$ cat config.mk
export PLATFORM = asap7
export DESIGN_NAME = avalon_mem_arbiter
export DESIGN_NICKNAME = d
export VERILOG_FILES = /design/src/rtl/mips_bus_pkg.sv /design/src/rtl/avalon_mem_arbiter.sv
export SDC_FILE = /design/constraint.sdc
export NUM_CORES = 1
export LEC_CHECK = 0
export ABC_AREA = 1
export BUFFER_PORTS_ARGS = -buffer_cell BUFx2_ASAP7_75t_R
export CAP_MARGIN = 30
export CORE_MARGIN = 2
export CORE_UTILIZATION = 33
export CORNER = TC
export CTS_CLUSTER_DIAMETER = 50
export DETAILED_ROUTE_END_ITERATION = 8
export GPL_TIMING_DRIVEN = 0
export PLACE_DENSITY = 0.92
export SLEW_MARGIN = 20
export SYNTH_ARGS = -nofsm -noshare
export SYNTH_HDL_FRONTEND = slang
export SYNTH_SLANG_ARGS = --single-unit
$ cat constraint.sdc
# times in ps, capacitances in fF
create_clock -name clk -period 510 [get_ports clk]
set_input_delay 102 -clock clk [delete_from_list [all_inputs] [get_ports clk]]
set_output_delay 102 -clock clk [all_outputs]
set_load 2 [all_outputs]
$ cat src/rtl/mips_bus_pkg.sv
// Shared Avalon bus definitions for the MIPS core: arbiter states, port ids,
// byte-lane width and the word returned to a requester whose transaction timed out.
package mips_bus_pkg;

    localparam int                  AVL_BE_W      = 4;
    localparam logic [AVL_BE_W-1:0] AVL_BE_ALL    = '1;
    localparam logic [31:0]         BAD_READ_WORD = 32'hDEADBEEF;

    typedef enum logic [1:0] {
        ARB_IDLE    = 2'd0,
        ARB_GRANT_I = 2'd1,
        ARB_GRANT_D = 2'd2
    } arb_state_t;

    typedef enum logic {
        PORT_I = 1'b0,
        PORT_D = 1'b1
    } arb_port_t;

    // On contention the port that did not own the bus last time goes first.
    function automatic arb_state_t arb_pick(
        input logic      req_i,
        input logic      req_d,
        input arb_port_t last_grant
    );
        arb_state_t pick;
        pick = ARB_IDLE;
        if (req_i && req_d) begin
            pick = (last_grant == PORT_D) ? ARB_GRANT_I : ARB_GRANT_D;
        end else if (req_i) begin
            pick = ARB_GRANT_I;
        end else if (req_d) begin
            pick = ARB_GRANT_D;
        end
        return pick;
    endfunction

endpackage

$ cat src/rtl/avalon_mem_arbiter.sv
// Two-to-one round-robin arbiter putting instruction fetch and load/store onto one
// Avalon-MM RAM bus. Optional stall watchdog enabled by defining ARB_TIMEOUT_EN.
module avalon_mem_arbiter
    import mips_bus_pkg::*;
#(
    parameter int ADDR_W         = 32,
    parameter int DATA_W         = 32,
    parameter int TIMEOUT_CYCLES = 1024
) (
    input  logic                clk,
    input  logic                reset,

    input  logic [ADDR_W-1:0]   i_address,
    input  logic                i_read,
    output logic                i_waitrequest,
    output logic [DATA_W-1:0]   i_readdata,

    input  logic [ADDR_W-1:0]   d_address,
    input  logic                d_read,
    input  logic                d_write,
    input  logic [DATA_W-1:0]   d_writedata,
    input  logic [AVL_BE_W-1:0] d_byteenable,
    output logic                d_waitrequest,
    output logic [DATA_W-1:0]   d_readdata,

    output logic [ADDR_W-1:0]   m_address,
    output logic                m_read,
    output logic                m_write,
    output logic [DATA_W-1:0]   m_writedata,
    output logic [AVL_BE_W-1:0] m_byteenable,
    input  logic                m_waitrequest,
    input  logic [DATA_W-1:0]   m_readdata,

    output logic                grant_d,
    output logic                timeout_err
);

    arb_state_t  state_q, state_d;
    arb_port_t   last_grant_q, last_grant_d;

    logic        req_i, req_d;
    logic        req_granted;
    logic        stall;
    logic        timeout_hit;
    logic        finish;
    logic [DATA_W-1:0] resp_word;

    assign req_i = i_read;
    assign req_d = d_read | d_write;

    assign req_granted = (state_q == ARB_GRANT_I) ? req_i :
                         (state_q == ARB_GRANT_D) ? req_d : 1'b0;
    assign stall       = req_granted & m_waitrequest;

`ifdef ARB_TIMEOUT_EN
    localparam int CNT_W = $clog2(TIMEOUT_CYCLES + 1);

    logic [CNT_W-1:0] stall_cnt_q;

    // The expiring stall cycle itself is the one that gets the forced completion.
    assign timeout_hit = stall && (stall_cnt_q == CNT_W'(TIMEOUT_CYCLES - 1));

    always_ff @(posedge clk or negedge reset) begin
        if (!reset) begin
            stall_cnt_q <= '0;
        end else if (state_d == ARB_IDLE) begin
            stall_cnt_q <= '0;
        end else if (stall) begin
            stall_cnt_q <= stall_cnt_q + CNT_W'(1);
        end
    end
`else
    assign timeout_hit = 1'b0;
`endif

    assign finish      = (req_granted & ~m_waitrequest) | timeout_hit;
    assign resp_word   = timeout_hit ? DATA_W'(BAD_READ_WORD) : m_readdata;
    assign grant_d     = (state_q == ARB_GRANT_D);
    assign timeout_err = timeout_hit;

    always_comb begin
        // NOTE: every output and next-state value is defaulted first so no path infers a latch.
        state_d       = state_q;
        last_grant_d  = last_grant_q;
        m_address     = '0;
        m_read        = 1'b0;
        m_write       = 1'b0;
        m_writedata   = '0;
        m_byteenable  = '0;
        i_waitrequest = 1'b1;
        i_readdata    = '0;
        d_waitrequest = 1'b1;
        d_readdata    = '0;

        case (state_q)
            ARB_IDLE: begin
                state_d = arb_pick(req_i, req_d, last_grant_q);
            end

            ARB_GRANT_I: begin
                m_address    = i_address;
                m_byteenable = AVL_BE_ALL;
                m_read       = req_i & ~timeout_hit;
                if (!req_i) begin
                    // Requester gave up: release the bus without crediting it a turn.
                    state_d = ARB_IDLE;
                end else if (finish) begin
                    i_waitrequest = 1'b0;
                    i_readdata    = resp_word;
                    state_d       = ARB_IDLE;
                    last_grant_d  = PORT_I;
                end
            end

            ARB_GRANT_D: begin
                m_address    = d_address;
                m_writedata  = d_writedata;
                m_byteenable = d_byteenable;
                m_write      = d_write & ~timeout_hit;
                m_read       = d_read & ~d_write & ~timeout_hit;
                if (!req_d) begin
                    state_d = ARB_IDLE;
                end else if (finish) begin
                    d_waitrequest = 1'b0;
                    d_readdata    = resp_word;
                    state_d       = ARB_IDLE;
                    last_grant_d  = PORT_D;
                end
            end

            default: begin
                state_d = ARB_IDLE;
            end
        endcase
    end

    // NOTE: registers use non-blocking assignments so every flop samples pre-edge values.
    always_ff @(posedge clk or negedge reset) begin
        if (!reset) begin
            state_q      <= ARB_IDLE;
            last_grant_q <= PORT_D;
        end else begin
            state_q      <= state_d;
            last_grant_q <= last_grant_d;
        end
    end

endmodule

==> results of run 1 <==
sequential cells by signal, indices dropped and copies added, names as in the netlist:
signal / cells
last_grant_q: 1
state_q: 2
per-stage QoR:
step,std cells,worst slack [ps],util [%],power (mW)
after floorplan,197,193.5,-,0.2206
after global placement,527,140.8,71.48,0.3422
after detailed placement,527,138.7,71.48,0.3460
after CTS,531,138.2,71.97,0.3577
after global routing,531,130.8,71.97,0.3707
final,531,138.4,71.97,0.3551
layer usage:
layer	part of all wire [%]	vias up
M1	-	1302
M2	26	1623
M3	39	402
M4	25	119
M5	9.6	2
M6	0	0
M7	0	-
worst paths after layout:
kind                                     from              to  slack (ps)  depth (start not counted)
worst max-delay path            m_waitrequest  d_readdata[11]         138                          6
worst min-delay path                    reset      state_q[0]          60                          1
worst max register to register     state_q[0]      state_q[0]         327                          6
worst min register to register   last_grant_q    last_grant_q          60                          1
max in group asynchronous               reset    last_grant_q         428                          1
min in group clk                 last_grant_q    last_grant_q          60                          1
worst max-delay path, stage by stage:
cell    delay, ps
BUFx2          22
INVx1          13
BUFx2          33
BUFx2          38
AND4x1         36
BUFx2          23
logic make-up after synthesis:
family	synth area share, %
AOI/OAI and AO/OA	26.36
buffers and inverters	14.92
DFF	5.439
other	0.4184
and+or+nand+nor	52.86
layout by cell type (no fill, tap or decap), types with 2 or more instances in the layout:
cell | synthesis | final
AOI21x1 | 2 | 2
NOR2x1 | 3 | 3
AND3x4 | 3 | 3
BUFx2 | 19 | 297
NOR2x2 | 2 | 2
DFFASRHQNx1 | 3 | 3
BUFx6f | 4 | 4
AO22x2 | 30 | 30
AND3x2 | 26 | 26
TIEHIx1 | 1 | 3
BUFx3 | 8 | 8
AO21x1 | 6 | 6
NAND2x1 | 4 | 4
AO22x1 | 2 | 2
AND3x1 | 36 | 36
INVx1 | 7 | 7
AND4x1 | 32 | 32
cell type report:
class	instances	area, um^2	area share [%]
repair buffers	274	19.97	46.57
multi-input cells	150	16.56	38.61
plain buffers	31	2.668	6.220
well taps	56	1.633	3.807
flip-flops and latches	3	1.137	2.651
inverters	9	0.4520	1.054
clock buffers	4	0.2916	0.6798
tie cells	4	0.1750	0.4079
where the power goes:
| group | total, mW | switching, mW | internal (mW) |
|---|---|---|---|
| clock network | 0.0114 | 0.00357 | 0.00780 |
| logic | 0.329 | 0.171 | 0.158 |
| registers | 0.0152 | 0.00378 | 0.0114 |
| total | 0.355 | 0.178 | 0.177 |
==> impl_metrics.py, run 1 <==
metrics = {
    "floorplanning": {
        "die_y_um": 11.96,
        "floorplan.io_pins": 276,
        "initial_core_util_pct": 35.08,
        "core_um2": 59.60,
        "num_rows": 28,
        "area_of_the_die_um2": 143.0,
        "die_width_um": 11.96,
    },
    "yosys": {
        "yosys.cell_count.top_type": "AND3x1",
        "seq_area_frac_synth_pct": 5.439,
        "synth_seq_cells": 3,
        "yosys_warn_count": 1,
        "postSynth.asyncResetShare_pct": 100.0,
        "synthesis.instances": 195,
        "synth.lib_cells_used.distinct": 24,
        "netlist_top_cells_count": "36 x AND3x1, 32 x AND4x1, 30 x AO22x2",
        "synth_ff_type": "DFFASRHQNx1",
        "synth_top_cell_by_area": "AO22x2",
        "netlist_area_um2": 20.91,
        "dominant_cells_by_area_after_synthesis": "AO22x2 21%, AND4x1 16%, AND3x1 15%",
        "synth_top_area_share_pct": 20.92,
        "syn_area_per_cell_um2": 0.1072,
    },
    "job": {
        "max-cap-violations": 0,
    },
    "timing": {
        "setup_repair_after_global_routing_missed_its_margin": "false",
        "slew_headroom_pct": 79.81,
        "final_period_minus_worst_setup_slack_ps": 371.6,
        "fin_skew_ps": 1.062,
        "fmax_mhz": 2691,
        "fin_worst_hold_slack_ps": 59.57,
        "report.final.slew_viol_count": 0,
        "worstMarginPinSlew_ps": 64.60,
        "min_period_over_period_pct": 72.87,
        "finalHoldViolations": 0,
        "report.final.setup_viol": 0,
        "setup-tns-final_ps": 0,
    },
    "finish": {
        "diodes": 0,
        "final_layout_size_suffix_gt1_share_pct": 78.53,
        "fill_cell_total_of_the_finished_layout": 339,
        "area_growth_pct": 105.2,
        "num-nets-final": 614,
        "design_area_um2": 42.89,
    },
    "clocking": {
        "clock_tree.htree_level_count": 1,
        "clockBufferDepth": 2,
        "cts.hold.buffers_added": 0,
        "post_cts_clock_slew_at_the_launch_and_capture_registers_of_the_worst_setup_and_hold_paths_ps": 9,
        "clock_latency_ps": 34,
        "cts.repair_timing.setup_buffer_count": 0,
        "post_cts_resized": 0,
        "cts_root_buf": "BUFx2",
        "cts-buffers-inserted": 3,
        "number_of_clock_sinks_seen_by_cts": 3,
        "clock_tree_from_tritoncts": "done",
    },
    "hold_path": {
        "timing.hold.worst.class": "in2async",
    },
    "setup_path": {
        "setup.worst_path.start_class": "input pin",
        "worst-endpoint-required_ps": 408,
        "critical_path_arrival_ps": 270,
        "critPathCaptureType": "primary output",
        "largest_fanout_on_the_critical_path": 10,
        "criticalPathCategory": "in2out",
    },
    "global_routing": {
        "gr-total-overflow": 0,
        "grt.m4_usage_pct": 12.54,
        "number_of_global_route_vias_before_repair": 3236,
        "grt.m2_usage_pct": 17.57,
        "first_pass_grt_wire_length_um": 1996,
        "globalRoutem3Util_pct": 21.24,
        "busiest_layer": "M3",
        "grt_use_total_pct": 11.45,
        "grt_max_degree": 11,
    },
    "route": {
        "routed_length_on_m2_um": 391,
        "detailroute.wirelength.m4_um": 373,
        "m3_length_um": 580,
        "route.vias.total": 3448,
        "postRouteWirelength_um": 1489,
        "detailedRoute.firstIterationViolations": 55,
        "average_routed_wire_per_standard_cell_um": 2.804,
        "drcViolationCount": 0,
        "post_drt_via_cell_ratio": 6.493,
        "ant_nets": 0,
        "dr.pass1.iters": 3,
    },
    "run_status": {
        "outcome": "finished clean",
    },
    "place": {
        "gpl.final_weighted_congestion": 0.6210,
        "io_buffers": 274,
        "post-dp-hpwl_um": 1353,
        "postPlaceCellArea_um2": 42.60,
    },
    "pwr": {
        "leakagePower_nw": 44.31,
        "p_per_area_mw_per_mm2": 8279,
        "worst_ir_drop_vdd_v": 0.001614,
    },
}
(Power assumes the default switching activity.)
==> run 2, diff against run 1 <==
--- a/config.mk
+++ b/config.mk
@@ -9,12 +9,12 @@
 export BUFFER_PORTS_ARGS = -buffer_cell BUFx2_ASAP7_75t_R
 export CAP_MARGIN = 30
 export CORE_MARGIN = 2
-export CORE_UTILIZATION = 33
+export CORE_UTILIZATION = 28
 export CORNER = TC
 export CTS_CLUSTER_DIAMETER = 50
 export DETAILED_ROUTE_END_ITERATION = 8
 export GPL_TIMING_DRIVEN = 0
-export PLACE_DENSITY = 0.92
+export PLACE_DENSITY = 0.84
 export SLEW_MARGIN = 20
 export SYNTH_ARGS = -nofsm -noshare
 export SYNTH_HDL_FRONTEND = slang
==> constraint.sdc (replaced) <==
# times in ps, capacitances in fF
create_clock -name clk -period 320 [get_ports clk]
set_input_delay 64 -clock clk [delete_from_list [all_inputs] [get_ports clk]]
set_output_delay 64 -clock clk [all_outputs]
set_load 2 [all_outputs]
==> impl_metrics.py, run 2 (synthesis results as in run 1) <==
metrics = {
    "place": {
        "io_buffers": 274,
        "dpl.cell_count": 533,
        "gpl.final_weighted_congestion": 0.6186,
        "place_ws_ps": 25.16,
        "post-dp-hpwl_um": 1315,
    },
    "route": {
        "average_routed_wire_per_standard_cell_um": 2.678,
        "routed_length_on_m2_um": 433,
        "detailedRoute.firstIterationViolations": 52,
        "detailroute.wirelength.m4_um": 329,
        "dr.pass1.iters": 4,
        "m3_length_um": 558,
        "post_drt_via_cell_ratio": 6.438,
        "ant_nets": 0,
        "route.vias.total": 3483,
        "drcViolationCount": 0,
        "postRouteWirelength_um": 1449,
    },
    "finish": {
        "fill_cell_total_of_the_finished_layout": 415,
        "area_growth_pct": 108.2,
        "top_register": "state_q",
        "biggestRegsByFlops": "state_q (2), last_grant_q (1)",
        "num-nets-final": 618,
        "final_layout_size_suffix_gt1_share_pct": 78.71,
        "diodes": 0,
        "final_core_utilization_pct": 60.58,
        "instances_no_fill": 541,
        "final_common_cell": "BUFx2",
        "largest_register_ff_count": 2,
        "commonest_cells_after_routing_fill_and_taps_aside": "294 x BUFx2, 36 x AND3x1, 32 x AND4x1, 30 x AO22x2, 26 x AND3x2",
    },
    "global_routing": {
        "first_pass_grt_wire_length_um": 2064,
        "grt_max_degree": 11,
        "grt_use_total_pct": 10.17,
        "gr-total-overflow": 0,
        "number_of_global_route_vias_before_repair": 3268,
    },
    "floorplanning": {
        "num_rows": 31,
        "core_um2": 71.86,
        "initial_core_util_pct": 29.09,
        "die_width_um": 12.64,
        "floorplan.io_pins": 276,
        "die_y_um": 12.64,
        "area_of_the_die_um2": 159.8,
    },
    "setup_path": {
        "critical_path_arrival_ps": 248,
        "critPathCaptureType": "primary output",
        "worst_r2r_path_depth": 7,
        "r2r-start": "state_q[0]",
        "number_of_buffer_and_inverter_stages_on_the_critical_path": 4,
        "critical_path.top_delay_family": "buffers and inverters",
        "timing.reg2reg.setup_slack_ps": 122,
        "worstPathCellList": "BUFx6f > INVx4 > NAND2x2 > NOR2x2 > BUFx6f > AND3x2 > BUFx2",
        "setup.worst_path.start_class": "flip-flop",
        "criticalPathCategory": "reg2out",
        "timing.critical_path.slowest_stage_cell": "DFFASRHQNx1",
        "critical-path-top-cell-by-count": "BUFx6f",
        "worst-endpoint-required_ps": 256,
        "largest_fanout_on_the_critical_path": 10,
        "cp_slowest_stage_delay_ps": 58,
        "r2r-end": "state_q[0]",
    },
    "timing": {
        "fmax_mhz": 3204,
        "slew_headroom_pct": 82.71,
        "worstMarginPinSlew_ps": 55.33,
        "setup_repair_after_global_routing_missed_its_margin": "true",
        "finalHoldViolations": 0,
        "final.setup.worst_slack_ps": 7.890,
        "final_period_minus_worst_setup_slack_ps": 312.1,
        "fin_skew_ps": 1.289,
        "setup-tns-final_ps": 0,
        "fin_worst_hold_slack_ps": 21.63,
        "report.final.slew_viol_count": 0,
        "min_period_over_period_pct": 97.53,
        "report.final.setup_viol": 0,
    },
    "pwr": {
        "worst_ir_drop_vdd_v": 0.002813,
        "leakagePower_nw": 45.17,
        "p_per_area_mw_per_mm2": 13270,
    },
    "clocking": {
        "clockBufferDepth": 2,
        "cts-buffers-inserted": 3,
        "number_of_clock_sinks_seen_by_cts": 3,
        "cts_root_buf": "BUFx2",
        "clock_tree_from_tritoncts": "done",
        "clock_tree.htree_level_count": 1,
        "clock_latency_ps": 34,
        "post_cts_clock_slew_at_the_launch_and_capture_registers_of_the_worst_setup_and_hold_paths_ps": 10,
    },
    "hold_path": {
        "timing.hold.worst.class": "in2async",
    },
    "job": {
        "max-cap-violations": 0,
    },
    "run_status": {
        "outcome": "finished clean",
    },
}
## run 2: changes by cell type in the layout (fill, tap and decap cells not counted), sizes merged
| cell | before | now |
|---|---|---|
| BUF | 309 | 313 |
## run 2: final cells by class
type,instances,area [um^2],area share [%]
timing repair buffer,278,20.40,46.85
multi-input combinational,150,16.56,38.04
buffer,31,2.697,6.196
tap,62,1.808,4.153
sequential,3,1.137,2.612
inverter,9,0.4666,1.072
clock buffer,4,0.2916,0.6698
tie,4,0.1750,0.4019
## run 2: worst register-to-register path, stage delays in order, from the launching register on
cell and delay [ps]:
DFFASRHQNx1 58, BUFx6f 26, INVx4 11, NAND2x2 15, NOR2x2 23, BUFx3 24
NAND2x1 9, NAND2x1 13
## run 2: metal layers
layer,vias to the layer above,global-route usage (%),share of wire [%]
M4,132,10.94,23
M5,2,4.649,8.8
M6,0,0,0
M3,384,17.78,39
M1,1310,-,-
M7,-,0,0
M2,1655,17.39,30
## run 2: timing repair
action                                  4_1_cts  5_1_grt
pin swaps                                     1        0
hold endpoints to repair                      0        0
setup buffers                                 2        2
endpoints found under the setup margin       34       68
hold buffers                                  0        0
resized for setup                             0        4
## run 2: how the worst max path moves through the flow
stage          slack (ps)        from  cells past startpoint              to
5_1_grt              -0.7  state_q[0]                      7   m_address[16]
4_1_cts                 5  state_q[0]                      7   m_address[16]
2_1_floorplan          64  state_q[1]                      4          m_read
3_5_place_dp           25     d_write                      6  d_readdata[25]
3_3_place_gp           27     d_write                      6   d_readdata[1]
6_report                8  state_q[0]                      7   i_readdata[5]
## run 2: stage by stage
step	total power, mW	cell area [um^2]
finish	0.5775	43.54
global route	0.6031	43.54
CTS	0.5767	43.30
detailed placement	0.5508	42.78
global placement	0.5456	42.78
floorplan	0.3516	21.00
## run 2: power by group
part | total, mW | leakage [nW] | switching (mW) | internal, mW
registers | 0.0211 | 0.520 | 0.00296 | 0.0181
clock network | 0.0180 | 0.273 | 0.00551 | 0.0124
logic | 0.539 | 44.4 | 0.277 | 0.261
total | 0.578 | 45.2 | 0.286 | 0.292
==> run 3, diff against run 2 <==
--- a/config.mk
+++ b/config.mk
@@ -6,15 +6,16 @@
 export NUM_CORES = 1
 export LEC_CHECK = 0
 export ABC_AREA = 1
-export BUFFER_PORTS_ARGS = -buffer_cell BUFx2_ASAP7_75t_R
+export BUFFER_PORTS_ARGS = -buffer_cell BUFx3_ASAP7_75t_R
 export CAP_MARGIN = 30
 export CORE_MARGIN = 2
-export CORE_UTILIZATION = 28
+export CORE_UTILIZATION = 25
 export CORNER = TC
 export CTS_CLUSTER_DIAMETER = 50
 export DETAILED_ROUTE_END_ITERATION = 8
 export GPL_TIMING_DRIVEN = 0
-export PLACE_DENSITY = 0.84
+export PLACE_DENSITY = 0.76
+export SKIP_CTS_REPAIR_TIMING = 1
 export SLEW_MARGIN = 20
 export SYNTH_ARGS = -nofsm -noshare
 export SYNTH_HDL_FRONTEND = slang
==> impl_metrics.py, run 3 (synthesis results as in run 1) <==
metrics = {
    "hold_path": {
        "timing.hold.worst.class": "in2async",
    },
    "setup_path": {
        "largest_fanout_on_the_critical_path": 10,
        "timing.critical_path.slowest_stage_cell": "DFFASRHQNx1",
        "r2r-start": "state_q[0]",
        "worst-endpoint-required_ps": 256,
        "timing.critical_path.from": "state_q[0]",
        "critical_path_arrival_ps": 249,
        "worst_r2r_path_depth": 7,
        "criticalPathCategory": "reg2out",
        "number_of_buffer_and_inverter_stages_on_the_critical_path": 4,
        "critPathCaptureType": "primary output",
        "timing.reg2reg.setup_slack_ps": 122,
        "critical_path.top_delay_family": "buffers and inverters",
        "worstPathCellList": "BUFx6f > INVx4 > NAND2x2 > NOR2x2 > BUFx6f > AND3x2 > BUFx3",
        "cp_slowest_stage_delay_ps": 58,
        "critical-path-top-cell-by-count": "BUFx6f",
        "worst_setup_path_endpoint": "i_readdata[9]",
        "r2r-end": "state_q[0]",
        "setup.worst_path.start_class": "flip-flop",
        "crit_cells": 7,
    },
    "floorplanning": {
        "num_rows": 33,
        "core_um2": 80.83,
        "initial_core_util_pct": 25.87,
        "die_width_um": 13.14,
        "floorplan.io_pins": 276,
        "die_y_um": 13.14,
        "area_of_the_die_um2": 172.8,
    },
    "global_routing": {
        "grt_max_degree": 11,
        "first_pass_grt_wire_length_um": 2108,
        "grt_use_total_pct": 9.563,
        "gr-total-overflow": 0,
        "number_of_global_route_vias_before_repair": 3256,
    },
    "finish": {
        "largest_register_ff_count": 2,
        "multi_input_comb_area_um2": 16.56,
        "diodes": 0,
        "fill_cell_total_of_the_finished_layout": 463,
        "final_layout_size_suffix_gt1_share_pct": 78.66,
        "area_growth_pct": 127.3,
        "biggestRegsByFlops": "state_q (2), last_grant_q (1)",
        "num-nets-final": 617,
        "ff_latch_area_um2": 1.137,
        "commonest_cells_after_routing_fill_and_taps_aside": "285 x BUFx3, 36 x AND3x1, 32 x AND4x1, 30 x AO22x2, 26 x AND3x2",
        "top_register": "state_q",
        "final_common_cell": "BUFx3",
    },
    "route": {
        "ant_nets": 0,
        "average_routed_wire_per_standard_cell_um": 2.695,
        "drcViolationCount": 0,
        "dr.pass1.iters": 3,
        "route.vias.total": 3445,
        "post_drt_via_cell_ratio": 6.333,
        "postRouteWirelength_um": 1466,
        "detailedRoute.firstIterationViolations": 49,
    },
    "clocking": {
        "clock_tree_from_tritoncts": "done",
        "cts-buffers-inserted": 3,
        "clock_latency_ps": 35,
        "clockBufferDepth": 2,
        "post_cts_clock_slew_at_the_launch_and_capture_registers_of_the_worst_setup_and_hold_paths_ps": 11,
        "number_of_clock_sinks_seen_by_cts": 3,
        "cts_root_buf": "BUFx2",
        "clock_tree.htree_level_count": 1,
    },
    "timing": {
        "report.final.setup_viol": 0,
        "slew_headroom_pct": 83.01,
        "finalHoldViolations": 0,
        "setup_repair_after_global_routing_missed_its_margin": "true",
        "fin_skew_ps": 1.676,
        "final_period_minus_worst_setup_slack_ps": 312.7,
        "setup-tns-final_ps": 0,
        "report.final.slew_viol_count": 0,
        "min_period_over_period_pct": 97.73,
        "fin_worst_hold_slack_ps": 18.16,
        "worstMarginPinSlew_ps": 54.36,
        "fmax_mhz": 3198,
    },
    "pwr": {
        "worst_ir_drop_vdd_v": 0.003384,
        "leakagePower_nw": 57.20,
        "p_per_area_mw_per_mm2": 13250,
    },
    "run_status": {
        "outcome": "finished clean",
    },
    "place": {
        "gpl.final_weighted_congestion": 0.6095,
        "post-dp-hpwl_um": 1311,
        "io_buffers": 274,
    },
    "job": {
        "max-cap-violations": 0,
    },
}
-- run 3: stage by stage --
| stage | worst slack [ps] | total power [mW] | std cells | instance area, um^2 | utilization [%] |
|---|---|---|---|---|---|
| floorplan | 64.41 | 0.3516 | 197 | 21.00 | - |
| global placement | 31.24 | 0.6050 | 537 | 46.89 | 58.01 |
| detailed placement | 30.19 | 0.6090 | 537 | 46.89 | 58.01 |
| CTS | -4.239 | 0.6283 | 541 | 47.18 | 58.37 |
| global route | -0.4818 | 0.6572 | 544 | 47.52 | 58.78 |
| finish | 7.257 | 0.6294 | 544 | 47.52 | 58.78 |
-- run 3: power by group --
part / total, mW / internal, mW / switching, mW / leakage (nW)
logic: 0.590 / 0.310 / 0.280 / 56.4
clock network: 0.0185 / 0.0124 / 0.00605 / 0.273
registers: 0.0211 / 0.0181 / 0.00295 / 0.520
total: 0.629 / 0.341 / 0.289 / 57.2
-- run 3: how the worst min path moves through the flow --
stage,start,endpoint,cells past startpoint
floorplan,reset,last_grant_q,0
global placement,reset,last_grant_q,1
detailed placement,reset,last_grant_q,1
CTS,reset,state_q[1],1
global route,reset,state_q[1],1
finish,reset,state_q[1],1
-- run 3: final cells by class --
class                           count  area share, %
Buffer                             31          5.646
Clock buffer                        4         0.6137
Inverter                            9         0.9512
Multi-Input combinational cell    150          34.86
Sequential cell                     3          2.393
Tap cell                           66          4.050
Tie cell                            4         0.3682
Timing Repair Buffer              277          51.12
-- run 3: layer usage --
metal	global-route usage, %	wire length, um	vias to the layer above
M3	15.70	543	375
M6	0	0	0
M1	-	-	1308
M2	16.73	459	1629
M4	10.55	322	133
M7	0	0	-
M5	4.906	139	0
